`src/rtl/lsu_ctrl.sv`:
```
// Load/store sequencing stage: accepts one request, checks alignment and funct3,
// sequences the registered-read data memory and returns a load result or fault.
module lsu_ctrl #(
  parameter int ADDRESS_WIDTH = 32,
  parameter int DATA_WIDTH    = 32,
  parameter int TAG_WIDTH     = 5
) (
  input  logic                     clk,
  input  logic                     rst_n,
  input  logic                     req_valid,
  output logic                     req_ready,
  input  logic                     req_is_store,
  input  logic [2:0]               req_funct3,
  input  logic [ADDRESS_WIDTH-1:0] req_addr,
  input  logic [DATA_WIDTH-1:0]    req_wdata,
  input  logic [TAG_WIDTH-1:0]     req_tag,
  input  logic                     flush,
  output logic [ADDRESS_WIDTH-1:0] mem_address,
  output logic [DATA_WIDTH-1:0]    mem_write_data,
  output logic [2:0]               mem_control,
  output logic                     mem_write_enable,
  input  logic [DATA_WIDTH-1:0]    mem_read_data,
  output logic                     resp_valid,
  input  logic                     resp_ready,
  output logic [DATA_WIDTH-1:0]    resp_rdata,
  output logic [TAG_WIDTH-1:0]     resp_tag,
  output logic                     resp_fault
);

  typedef enum logic [2:0] {
    S_IDLE  = 3'd0,
    S_ADDR  = 3'd1,
    S_DATA  = 3'd2,
    S_WRITE = 3'd3,
    S_RESP  = 3'd4
  } state_e;

  state_e                   state_q, state_d;
  logic [ADDRESS_WIDTH-1:0] addr_q, addr_d;
  logic [DATA_WIDTH-1:0]    wdata_q, wdata_d;
  logic [2:0]               funct3_q, funct3_d;
  logic [TAG_WIDTH-1:0]     tag_q, tag_d;
  logic                     is_store_q, is_store_d;
  logic [DATA_WIDTH-1:0]    rdata_q, rdata_d;
  logic                     fault_q, fault_d;
  logic                     accept_fault_s;

  // Unsigned loads only exist for byte/half; 011/110/111 are reserved encodings.
  function automatic logic access_fault(input logic is_store, input logic [2:0] f3,
                                        input logic [1:0] lsb);
    logic f;
    case (f3)
      3'b000:  f = 1'b0;
      3'b001:  f = lsb[0];
      3'b010:  f = (lsb != 2'b00);
      3'b100:  f = is_store;
      3'b101:  f = is_store | lsb[0];
      default: f = 1'b1;
    endcase
    return f;
  endfunction

  assign accept_fault_s = access_fault(req_is_store, req_funct3, req_addr[1:0]);

  // Next-state and captured-field update.
  always_comb begin
    state_d    = state_q;
    addr_d     = addr_q;
    wdata_d    = wdata_q;
    funct3_d   = funct3_q;
    tag_d      = tag_q;
    is_store_d = is_store_q;
    rdata_d    = rdata_q;
    fault_d    = fault_q;
    case (state_q)
      S_IDLE: begin
        if (req_valid) begin
          addr_d     = req_addr;
          wdata_d    = req_wdata;
          funct3_d   = req_funct3;
          tag_d      = req_tag;
          is_store_d = req_is_store;
          rdata_d    = '0;
          fault_d    = accept_fault_s;
          state_d    = accept_fault_s ? S_RESP : S_ADDR;
        end else begin
          state_d = S_IDLE;
        end
      end
      S_ADDR: begin
        if (is_store_q) begin
          state_d = S_WRITE;
        end else if (flush) begin
          state_d = S_IDLE;
        end else begin
          state_d = S_DATA;
        end
      end
      S_DATA: begin
        if (flush) begin
          state_d = S_IDLE;
        end else begin
          rdata_d = mem_read_data;
          state_d = S_RESP;
        end
      end
      S_WRITE: state_d = S_RESP;
      S_RESP: begin
        if (resp_ready) begin
          state_d = S_IDLE;
        end else begin
          state_d = S_RESP;
        end
      end
      default: state_d = S_IDLE;
    endcase
  end

  // State and request registers.
  always_ff @(posedge clk or negedge rst_n) begin
    if (!rst_n) begin
      state_q    <= S_IDLE;
      addr_q     <= '0;
      wdata_q    <= '0;
      funct3_q   <= 3'b000;
      tag_q      <= '0;
      is_store_q <= 1'b0;
      rdata_q    <= '0;
      fault_q    <= 1'b0;
    end else begin
      state_q    <= state_d;
      addr_q     <= addr_d;
      wdata_q    <= wdata_d;
      funct3_q   <= funct3_d;
      tag_q      <= tag_d;
      is_store_q <= is_store_d;
      rdata_q    <= rdata_d;
      fault_q    <= fault_d;
    end
  end

  assign req_ready        = (state_q == S_IDLE);
  assign resp_valid       = (state_q == S_RESP);
  assign mem_write_enable = (state_q == S_WRITE);
  assign mem_address      = addr_q;
  assign mem_write_data   = wdata_q;
  assign mem_control      = funct3_q;
  assign resp_rdata       = rdata_q;
  assign resp_tag         = tag_q;
  assign resp_fault       = fault_q;

endmodule
```
`config.mk`:
```
export PLATFORM = asap7
export DESIGN_NAME = lsu_ctrl
export DESIGN_NICKNAME = d
export VERILOG_FILES = /design/src/rtl/lsu_ctrl.sv
export SDC_FILE = /design/constraint.sdc
export NUM_CORES = 1
export LEC_CHECK = 0
export BUFFER_PORTS_ARGS = -buffer_cell BUFx2_ASAP7_75t_R
export CAP_MARGIN = 20
export CORE_MARGIN = 1.5
export CORE_UTILIZATION = 50
export CORNER = BC
export DETAILED_ROUTE_END_ITERATION = 16
export GPL_TIMING_DRIVEN = 0
export PLACE_DENSITY = 0.83
export SETUP_SLACK_MARGIN = 50.0
export SLEW_MARGIN = 20
export SYNTH_ARGS = -nofsm -noshare
export SYNTH_HDL_FRONTEND = slang
export SYNTH_SLANG_ARGS = --single-unit
export TNS_END_PERCENT = 10
```
`constraint.sdc`:
```
# times in ps, capacitances in fF
create_clock -name clk -period 208 [get_ports clk]
set_input_delay 62.4 -clock clk [delete_from_list [all_inputs] [get_ports clk]]
set_output_delay 62.4 -clock clk [all_outputs]
set_load 1 [all_outputs]
```
# After elaboration in Yosys (flattened, before gate mapping)
# Index checks and enable logic that the tools add are counted.
# Widths: inputs -> output; s select.
# totals
ff_bits	109
latch_bits	0
ram_bits	0
romBits	0
input_bits	110
output_inout_bits	108
elab_cells	36
memories	0
# op_classes
addsub	0
n_mul	0
div	0
n_lt_le_gt_ge	0
eq_ne	10
n_shift	0
mux	11
bitwise	1
reduce_logical	6
# op_table
cell	n
$mux 32	2
$pmux 32 s2	1
$pmux 3 s5	1
$mux 3	4
$eq 3x2->1 const B	3
$eq 3x3->1 const B	3
$eq 3x1->1 const B	2
$logic_not 3->1	2
$pmux 1 s5	1
$mux 2	2
$ne 2x2->1 const B	2
$reduce_bool 2->1	2
$reduce_and 3->1	1
$reduce_and 2->1	1
$or 1x1->1	1

# Logic depth before layout (Yosys ltp)
# Gate-level depths: netlist of run 1.
# logic_depth
ltp_word	5
depth_mapped	6
ltp_nobuf	3

# Worst setup path after synthesis of run 1
# No wires, ideal clock.
# synth_timing
kind	reg2out
startpoint	reg state_q[0]
endpoint	out resp_valid
t_arrival_ps	117.2
required_ps	145.6
setup_slack_ps	28.4
stages_incl_launch_ff	4
n_path_buf	2
path_cell_list	DFFASRHQNx1 -> BUFx2 -> BUFx2 -> AND3x1
# synth_via
elab_chain_cells	1
# synth_rtl
item	line	rtl
start, declared	38	state_e state_q, state_d;
start signal, assigned	131	state_q <= state_d;
$eq 3x3->1	143	assign resp_valid = (state_q == S_RESP);
end, declared	23	output logic resp_valid,
# Every way passes these cells.

# Worst setup path after layout of run 1
# layout_timing
startpoint	reg state_q[1]
endpoint	out req_ready
# layout_via
elab_chain_cells	1
# layout_rtl
item	line	rtl
$logic_not 3->1	142	assign req_ready = (state_q == S_IDLE);
end, declared	11	output logic req_ready,
# Every way passes these cells.

==> impl_metrics.toml, run 1 <==
[status]
status = "finished, violations left"
violations = "setup timing"

[power_and_ir_drop]
p_int_uw = 2470
p_total_uw = 3660
p_per_area_nw_per_um2 = 35100
switching_share_pct = 32.5
p_seq_share_pct = 33.6
ir_drop_v = 0.00968
clockPowerShare_pct = 12.3
switchingPower_uw = 1190
leakage_uw = 0.0562
combPwrFrac_pct = 54.1

[critical_path]
path_buf_inv = 3
crit_path_start = "state_q[1]"
endpoint = "req_ready"
slowest_delay_ps = 45
rr_endpoint = "mem_write_data[16]"
cp-start-kind = "flop"
critPathRequiredTime_ps = 146
reg2reg_slack_ps = 19
slowest_stage = "DFFASRHQNx1"
crit_path_end_kind = "primary output"
cp_max_fo = 8
path_delay_family = "flip-flops"
crit_chain = "BUFx6f, BUFx6f, AND3x4, BUFx6f"
critical_path_class = "flop to primary output"
cp.depth = 4
ff2ff_path_depth = 7
r2r-start = "state_q[1]"
crit_top_cell = "BUFx6f"
arrival_ps = 157

[route]
first_pass_iters = 3
wire_per_inst_um = 2.05
ant_nets = 0
m2_length_um = 595
drt_wl_total_um = 1930
dr.first_iter.drc_count = 108
wl_m4_um = 222
vias = 5970
drt-vias-per-instance = 6.33
dr_wl_m3_um = 919
drc = 0

[sta]
timing.fmax_ghz = 4.55
worst_clock_skew_ps = 3.17
hold_viol_final = 0
timing.slew.headroom_pct = 68.9
worstMarginPinSlew_ps = 99.4
finalCritPeriodShare_pct = 106
rsz0062_at_grt = "true"
setup_violations = 3
slew_viol_final = 0
post-route-min-period_ps = 220
layout_setup_ws_ps = -11.7
timing.hold.ws_ps = 12.2

[die]
die_h_um = 15.0
die_area_um2 = 224
start_util_pct = 51.6
ios = 218
num_rows = 43
core_region_area_um2 = 139
die_w_um = 15.0

[final_layout]
final_common_cell = "BUFx3"
post-route-util_pct = 75.2
final_cells = 943
diodes = 0
layout_common_cells = "130 x BUFx3, 114 x BUFx2, 109 x DFFASRHQNx1, 109 x TIEHIx1, 108 x INVx1"
layout-drive-gt1-share_pct = 50.1
n_fill_cell = 640
syn2layout_area_growth_pct = 45.9
multi_input_area_um2 = 22.7
finalNetCount = 962
seq_area_um2 = 41.3

[yosys]
syn_area_per_cell_um2 = 0.147
synth_warnings = 1
seq_area_frac_synth_pct = 57.8
synthCells = 485
netlist_area_um2 = 71.4
synth_cell_types = 22
synth_seq_cells = 109

[clock_network]
clockBufferDepth = 2
cts_tree = "built"
htree_levels = 3
clk_pin_slew_ps = 23
cts-buffers-inserted = 9
cts.sinks = 109
cts-root-buf = "BUFx4"
clock_latency_ps = 49

[global_route]
grt_usage_pct = 9.93
grt_pass1_vias = 5699
grt_remaining_overflow = 0
grt_pass1_wl_um = 2870
grt_max_degree = 51

[placement]
port_buffers = 217
place_inst = 898
gp_congestion = 0.559
dp_hpwl_um = 1450

[run]
cap_viol_max_count = 0

[worst_hold_path]
hold_path_class = "input port to asynchronous set/reset pin"
## routing by layer
layer / global-route usage (%) / up-vias
M5: 6.60 / 2
M7: 0 / -
M1: - / 2164
M4: 3.85 / 156
M3: 19.6 / 513
M6: 0 / 2
M2: 19.1 / 3133
## registers in the layout, summed over array words and instances (netlist names)
signal	flops
mem_write_data	32
resp_tag	5
mem_control	3
mem_address	32
resp_rdata	32
state_q	3
resp_fault	1
is_store_q	1
## cell type report
class / count / share of cell area, %
sequential: 109 / 39.6
multi-input combinational: 233 / 21.8
timing repair buffer: 247 / 20.3
buffer: 33 / 4.90
inverter: 110 / 4.69
tie: 109 / 4.57
tap: 86 / 2.41
clock buffer: 14 / 1.58
clock inverter: 2 / 0.168
## kinds of logic after synthesis
family                 synth area share (%)
other                                0.0612
buffers and inverters                  10.8
and+or+nand+nor                        16.4
AOI/OAI and AO/OA                      14.8
DFF                                    57.8
## Yosys cell counts, drive strengths merged
cell	instances	area share, %
AND3	4	0.65
OR4	1	0.14
AO21	106	14
NAND2	5	0.69
AND5	32	5.2
DFFASRHQN	109	58
OR2	2	0.24
OA211	2	0.33
AO221	1	0.20
INV	110	6.7
AOI21	1	0.16
TIEHI	1	0.061
AND4	3	0.43
OR3	1	0.12
NOR2	2	0.24
BUF	33	4.1
OA21	1	0.14
AND2	71	8.7
## worst min path at each step
stage               depth (start not counted)       startpoint                 end  slack [ps]
global route                                1            rst_n  mem_write_data[19]          10
global placement                            2  mem_address[12]     mem_address[12]          48
detailed placement                          2   mem_address[5]      mem_address[5]          47
finish                                      1            rst_n  mem_write_data[19]          12
CTS                                         1            rst_n  mem_write_data[19]          12
floorplan                                   0            rst_n          is_store_q          45
## power groups by stage
stage	Clock (µW)	Combinational [µW]	Sequential, µW
6_report	450	1980	1230
4_1_cts	450	1860	1230
3_3_place_gp	0	1550	1260
2_1_floorplan	0	1050	1240
3_5_place_dp	0	1580	1260
5_1_grt	471	2060	1240
## per-stage QoR
step | TNS (ps) | cell area [µm²] | setup slack, ps
finish | -33.7 | 104 | -11.7
global route | -52.4 | 104 | -18.2
CTS | -36.3 | 102 | -12.5
detailed placement | 0 | 95.6 | 12.3
global placement | 0 | 95.0 | 12.6
floorplan | 0 | 76.7 | 40.6
## what timing repair did
action                     in CTS  in global routing
setup endpoints to repair     206                213
gates resized for setup       161                 30
hold buffers                    0                  0
setup buffers                  16                  3
gates cloned                    0                 10
pin swaps                      49                  8
No activity file was read; power rests on OpenSTA's default activity.
==> run 2, diff against run 1 <==
--- a/config.mk
+++ b/config.mk
@@ -7,6 +7,7 @@
 export LEC_CHECK = 0
 export BUFFER_PORTS_ARGS = -buffer_cell BUFx2_ASAP7_75t_R
 export CAP_MARGIN = 20
+export CORE_ASPECT_RATIO = 1.75
 export CORE_MARGIN = 1.5
 export CORE_UTILIZATION = 50
 export CORNER = BC
==> run 2 against run 1 <==
Compared with the run above: the flow still finishes with violations (setup timing); clock skew is 0.13 ps higher; die area increased by 1.3%; sequential share of layout area shrank 2.1 points; hold slack worse by 0.12 ps; critical path type unchanged; largest cell class unchanged; largest power group unchanged.
==> impl_metrics.toml, run 2 (synthesis results as in run 1) <==
[critical_path]
cp_max_fo = 3
r2r-start = "state_q[1]"
arrival_ps = 162
crit_path_end_kind = "primary output"
critical_path_class = "flop to primary output"
crit_path_start = "state_q[2]"
crit_chain = "BUFx6f, INVx1, AND3x1, BUFx3"
path_buf_inv = 3
path_delay_family = "flip-flops"
slowest_delay_ps = 52
critPathRequiredTime_ps = 146
slowest_stage = "DFFASRHQNx1"
cp-start-kind = "flop"

[sta]
setup_violations = 3
timing.slew.headroom_pct = 78.9
hold_viol_final = 0
slew_viol_final = 0
timing.fmax_ghz = 4.46
finalCritPeriodShare_pct = 108
layout_setup_ws_ps = -16.2
timing.hold.ws_ps = 12.0
worstMarginPinSlew_ps = 67.5
rsz0062_at_grt = "true"
post-route-min-period_ps = 224
worst_clock_skew_ps = 3.29

[global_route]
grt_max_degree = 50
grt_usage_pct = 10.1
grt.m4_usage_pct = 4.02
grt_pass1_wl_um = 2970
busiest_layer = "M3"
grt_pass1_vias = 5786
use_m3_pct = 20.9
grt_use_m2_pct = 18.2
grt_remaining_overflow = 0

[power_and_ir_drop]
p_total_uw = 3830
ir_drop_v = 0.0107
p_per_area_nw_per_um2 = 34800
leakage_uw = 0.0625

[die]
core_region_area_um2 = 141
start_util_pct = 50.6
ios = 218
die_w_um = 12.0
die_area_um2 = 226
die_h_um = 18.8
num_rows = 58

[clock_network]
clockBufferDepth = 2
cts-buffers-inserted = 9
cts_tree = "built"
cts.sinks = 109
clock_latency_ps = 49
cts-root-buf = "BUFx4"
htree_levels = 3
clk_pin_slew_ps = 24

[route]
m2_length_um = 553
drt_wl_total_um = 2000
dr.first_iter.drc_count = 147
dr_wl_m3_um = 1030
vias = 5959
drt-vias-per-instance = 6.08
wire_per_inst_um = 2.04
ant_nets = 0
drc = 0
wl_m4_um = 217
first_pass_iters = 4

[placement]
dp_hpwl_um = 1520
port_buffers = 217
gp_congestion = 0.587

[status]
status = "finished, violations left"
violations = "setup timing"

[final_layout]
layout_common_cells = "133 x BUFx3, 122 x BUFx2, 109 x DFFASRHQNx1, 109 x TIEHIx1, 108 x INVx1"
layout-drive-gt1-share_pct = 50.5
finalNetCount = 969
diodes = 0
final_common_cell = "BUFx3"
syn2layout_area_growth_pct = 54.1

[worst_hold_path]
hold_path_class = "input port to asynchronous set/reset pin"

[run]
cap_viol_max_count = 0
## run 2: metrics by stage
step | setup slack (ps) | cells | utilization [%] | setup TNS, ps | instance area, µm²
floorplan | 40.6 | 593 | - | 0 | 76.7
global placement | 10.0 | 926 | 67.9 | 0 | 95.9
detailed placement | 12.8 | 928 | 68.3 | 0 | 96.5
CTS | -18.0 | 966 | 73.4 | -44.5 | 104
global route | -21.2 | 980 | 78.0 | -56.8 | 110
finish | -16.2 | 980 | 78.0 | -40.8 | 110
## run 2: final cells by class
cell class	instances	area [µm²]
plain buffers	33	4.80
clock buffers	10	1.15
clock inverters	6	0.831
fillers	620	31.1
inverters	110	4.88
multi-input cells	232	26.5
flip-flops and latches	109	41.3
well taps	116	3.38
tie cells	109	4.77
repair buffers	255	22.5
## run 2: repair_timing
item | in CTS | in global routing
setup endpoints to repair | 203 | 215
setup buffers | 21 | 8
pin swaps | 8 | 96
gates resized for setup | 146 | 94
gates cloned | 1 | 6
hold buffers | 0 | 0
## run 2: worst paths after layout
check	end	slack, ps	cells past startpoint
setup / recovery	resp_valid	-16	4
hold / removal	mem_address[11]	12	1
setup reg to reg	mem_address[24]	5	9
hold reg to reg	resp_rdata[6]	47	2
max in group asynchronous	mem_write_data[30]	133	2
min in group clk	is_store_q	24	2
## run 2: where the power goes
part / total (µW) / leakage (µW) / switching, µW / internal, µW
combinational: 2150 / 0.0491 / 889 / 1260
clock: 444 / 0.00140 / 282 / 162
sequential: 1230 / 0.0120 / 102 / 1130
total: 3830 / 0.0625 / 1270 / 2560
## run 2: routing by layer
layer,vias to the layer above,part of all wire [%]
M6,0,0
M5,2,10
M2,3121,28
M1,2177,-
M4,164,11
M7,-,0
M3,495,51
==> run 3, diff against run 2 <==
--- a/config.mk
+++ b/config.mk
@@ -14,6 +14,7 @@
 export DETAILED_ROUTE_END_ITERATION = 16
 export GPL_TIMING_DRIVEN = 0
 export PLACE_DENSITY = 0.83
+export REMOVE_ABC_BUFFERS = 1
 export SETUP_SLACK_MARGIN = 50.0
 export SLEW_MARGIN = 20
 export SYNTH_ARGS = -nofsm -noshare
==> run 3 against run 2 <==
Compared with the run above: the run still ends with setup timing unresolved; design area decreased by 3.3%; cell count decreased by 1.8%; register-to-register slack got worse by 3 ps; sequential power about the same; combinational power decreased by 5%; global-route usage increased by 0.30 points; power decreased by 3.7%; core utilization decreased by 2.6 points; critical endpoint is now mem_write_enable.
==> impl_metrics.toml, run 3 (synthesis results as in run 1) <==
[critical_path]
arrival_ps = 155
crit_path_end_kind = "primary output"
cp-start-kind = "flop"
slowest_stage = "DFFASRHQNx1"
r2r-start = "state_q[1]"
ff2ff_path_depth = 8
rr_endpoint = "mem_address[18]"
crit_chain = "INVx1, AND3x1, BUFx3"
path_delay_family = "flip-flops"
path_buf_inv = 2
reg2reg_slack_ps = 2
critical_path_class = "flop to primary output"
critPathRequiredTime_ps = 146
cp_max_fo = 4
slowest_delay_ps = 56

[sta]
hold_viol_final = 0
worstMarginPinSlew_ps = 149
timing.slew.headroom_pct = 53.4
rsz0062_at_grt = "true"
post-route-min-period_ps = 217
timing.fmax_ghz = 4.60
finalCritPeriodShare_pct = 105
setup_violations = 3
layout_setup_ws_ps = -9.47
worst_clock_skew_ps = 3.76
slew_viol_final = 0
fin_setup_tns_ps = -24.8

[global_route]
grt_usage_pct = 10.4
use_m3_pct = 20.8
grt.m4_usage_pct = 4.27
grt_remaining_overflow = 0
grt_use_m2_pct = 21.1
grt_pass1_vias = 5627
grt_max_degree = 50
busiest_layer = "M2"
grt_pass1_wl_um = 3040

[die]
num_rows = 58
die_w_um = 12.0
die_h_um = 18.8
die_area_um2 = 226
start_util_pct = 50.6
core_region_area_um2 = 141
ios = 218

[power_and_ir_drop]
leakage_uw = 0.0586
p_total_uw = 3690
ir_drop_v = 0.00914
p_per_area_nw_per_um2 = 34700

[route]
drt-vias-per-instance = 6.32
drc = 0
wire_per_inst_um = 2.17
vias = 6077
drt_wl_total_um = 2090
ant_nets = 0
first_pass_iters = 3
dr.first_iter.drc_count = 80

[final_layout]
final_common_cell = "BUFx3"
layout_common_cells = "127 x BUFx3, 111 x BUFx2, 109 x DFFASRHQNx1, 109 x TIEHIx1, 108 x INVx1"
post-route-util_pct = 75.4
final_cells = 962
syn2layout_area_growth_pct = 49.0
n_fill_cell = 614
diodes = 0
finalNetCount = 952
layout-drive-gt1-share_pct = 49.3

[placement]
gp_congestion = 0.530
dp_slack_ps = -101
dp_hpwl_um = 1360
place_inst = 896
port_buffers = 217

[clock_network]
clk_pin_slew_ps = 23
htree_levels = 3
cts.sinks = 109
clockBufferDepth = 2
cts-buffers-inserted = 9
clock_latency_ps = 49
cts_tree = "built"
cts-root-buf = "BUFx4"

[worst_hold_path]
hold_path_class = "input port to asynchronous set/reset pin"

[status]
violations = "setup timing"
status = "finished, violations left"

[run]
cap_viol_max_count = 0
run 3: cell count changes in the layout (fill, tap and decap cells not counted), moves of 2 or more:
cell     delta
INVx5       -5
BUFx3       -6
BUFx6f      +3
BUFx2      -11
AND4x2      +2
AND2x4     -19
BUFx12f     -8
AND2x2     +19
INVx4       +3
NAND2x2     +2
run 3: power by group:
group	internal [µW]	switching [µW]
Clock	158	250
Combinational	1160	884
Sequential	1130	102
Total	2450	1240
run 3: per-stage QoR:
step | hold slack [ps] | instance area, µm²
global route | 10.8 | 106
CTS | 12.4 | 101
floorplan | 45.5 | 73.2
detailed placement | 47.6 | 93.4
finish | 13.4 | 106
global placement | 47.6 | 92.5
run 3: repair_timing:
action | 4_1_cts | 5_1_grt
setup buffers | 20 | 15
gates cloned | 12 | 4
pin swaps | 65 | 61
hold buffers | 0 | 0
gates resized for setup | 137 | 68
setup endpoints to repair | 217 | 216
hold endpoints to repair | 0 | 0
run 3: how the worst max path moves through the flow:
stage | from | to | slack [ps] | depth (start not counted)
floorplan | state_q[2] | mem_address[2] | -120 | 3
global placement | state_q[2] | mem_address[2] | -165 | 3
detailed placement | state_q[0] | mem_write_data[0] | -101 | 3
CTS | state_q[1] | mem_write_enable | -16 | 3
global route | state_q[2] | resp_valid | -14 | 4
finish | state_q[0] | mem_write_enable | -9 | 3
run 3: area by class of cell:
cell class	instances	area, µm²	area share [%]
inverters	110	4.88	4.59
tie cells	109	4.77	4.48
clock inverters	3	0.248	0.233
clock buffers	12	1.30	1.22
multi-input cells	237	26.0	24.5
well taps	116	3.38	3.18
repair inverters	1	0.0583	0.0548
repair buffers	265	24.5	23.0
flip-flops and latches	109	41.3	38.8
run 3: per-layer routing:
layer	vias up	wire length, µm
M7	-	0
M6	0	0
M5	0	149
M4	116	299
M3	607	1020
M2	3203	628
M1	2151	-
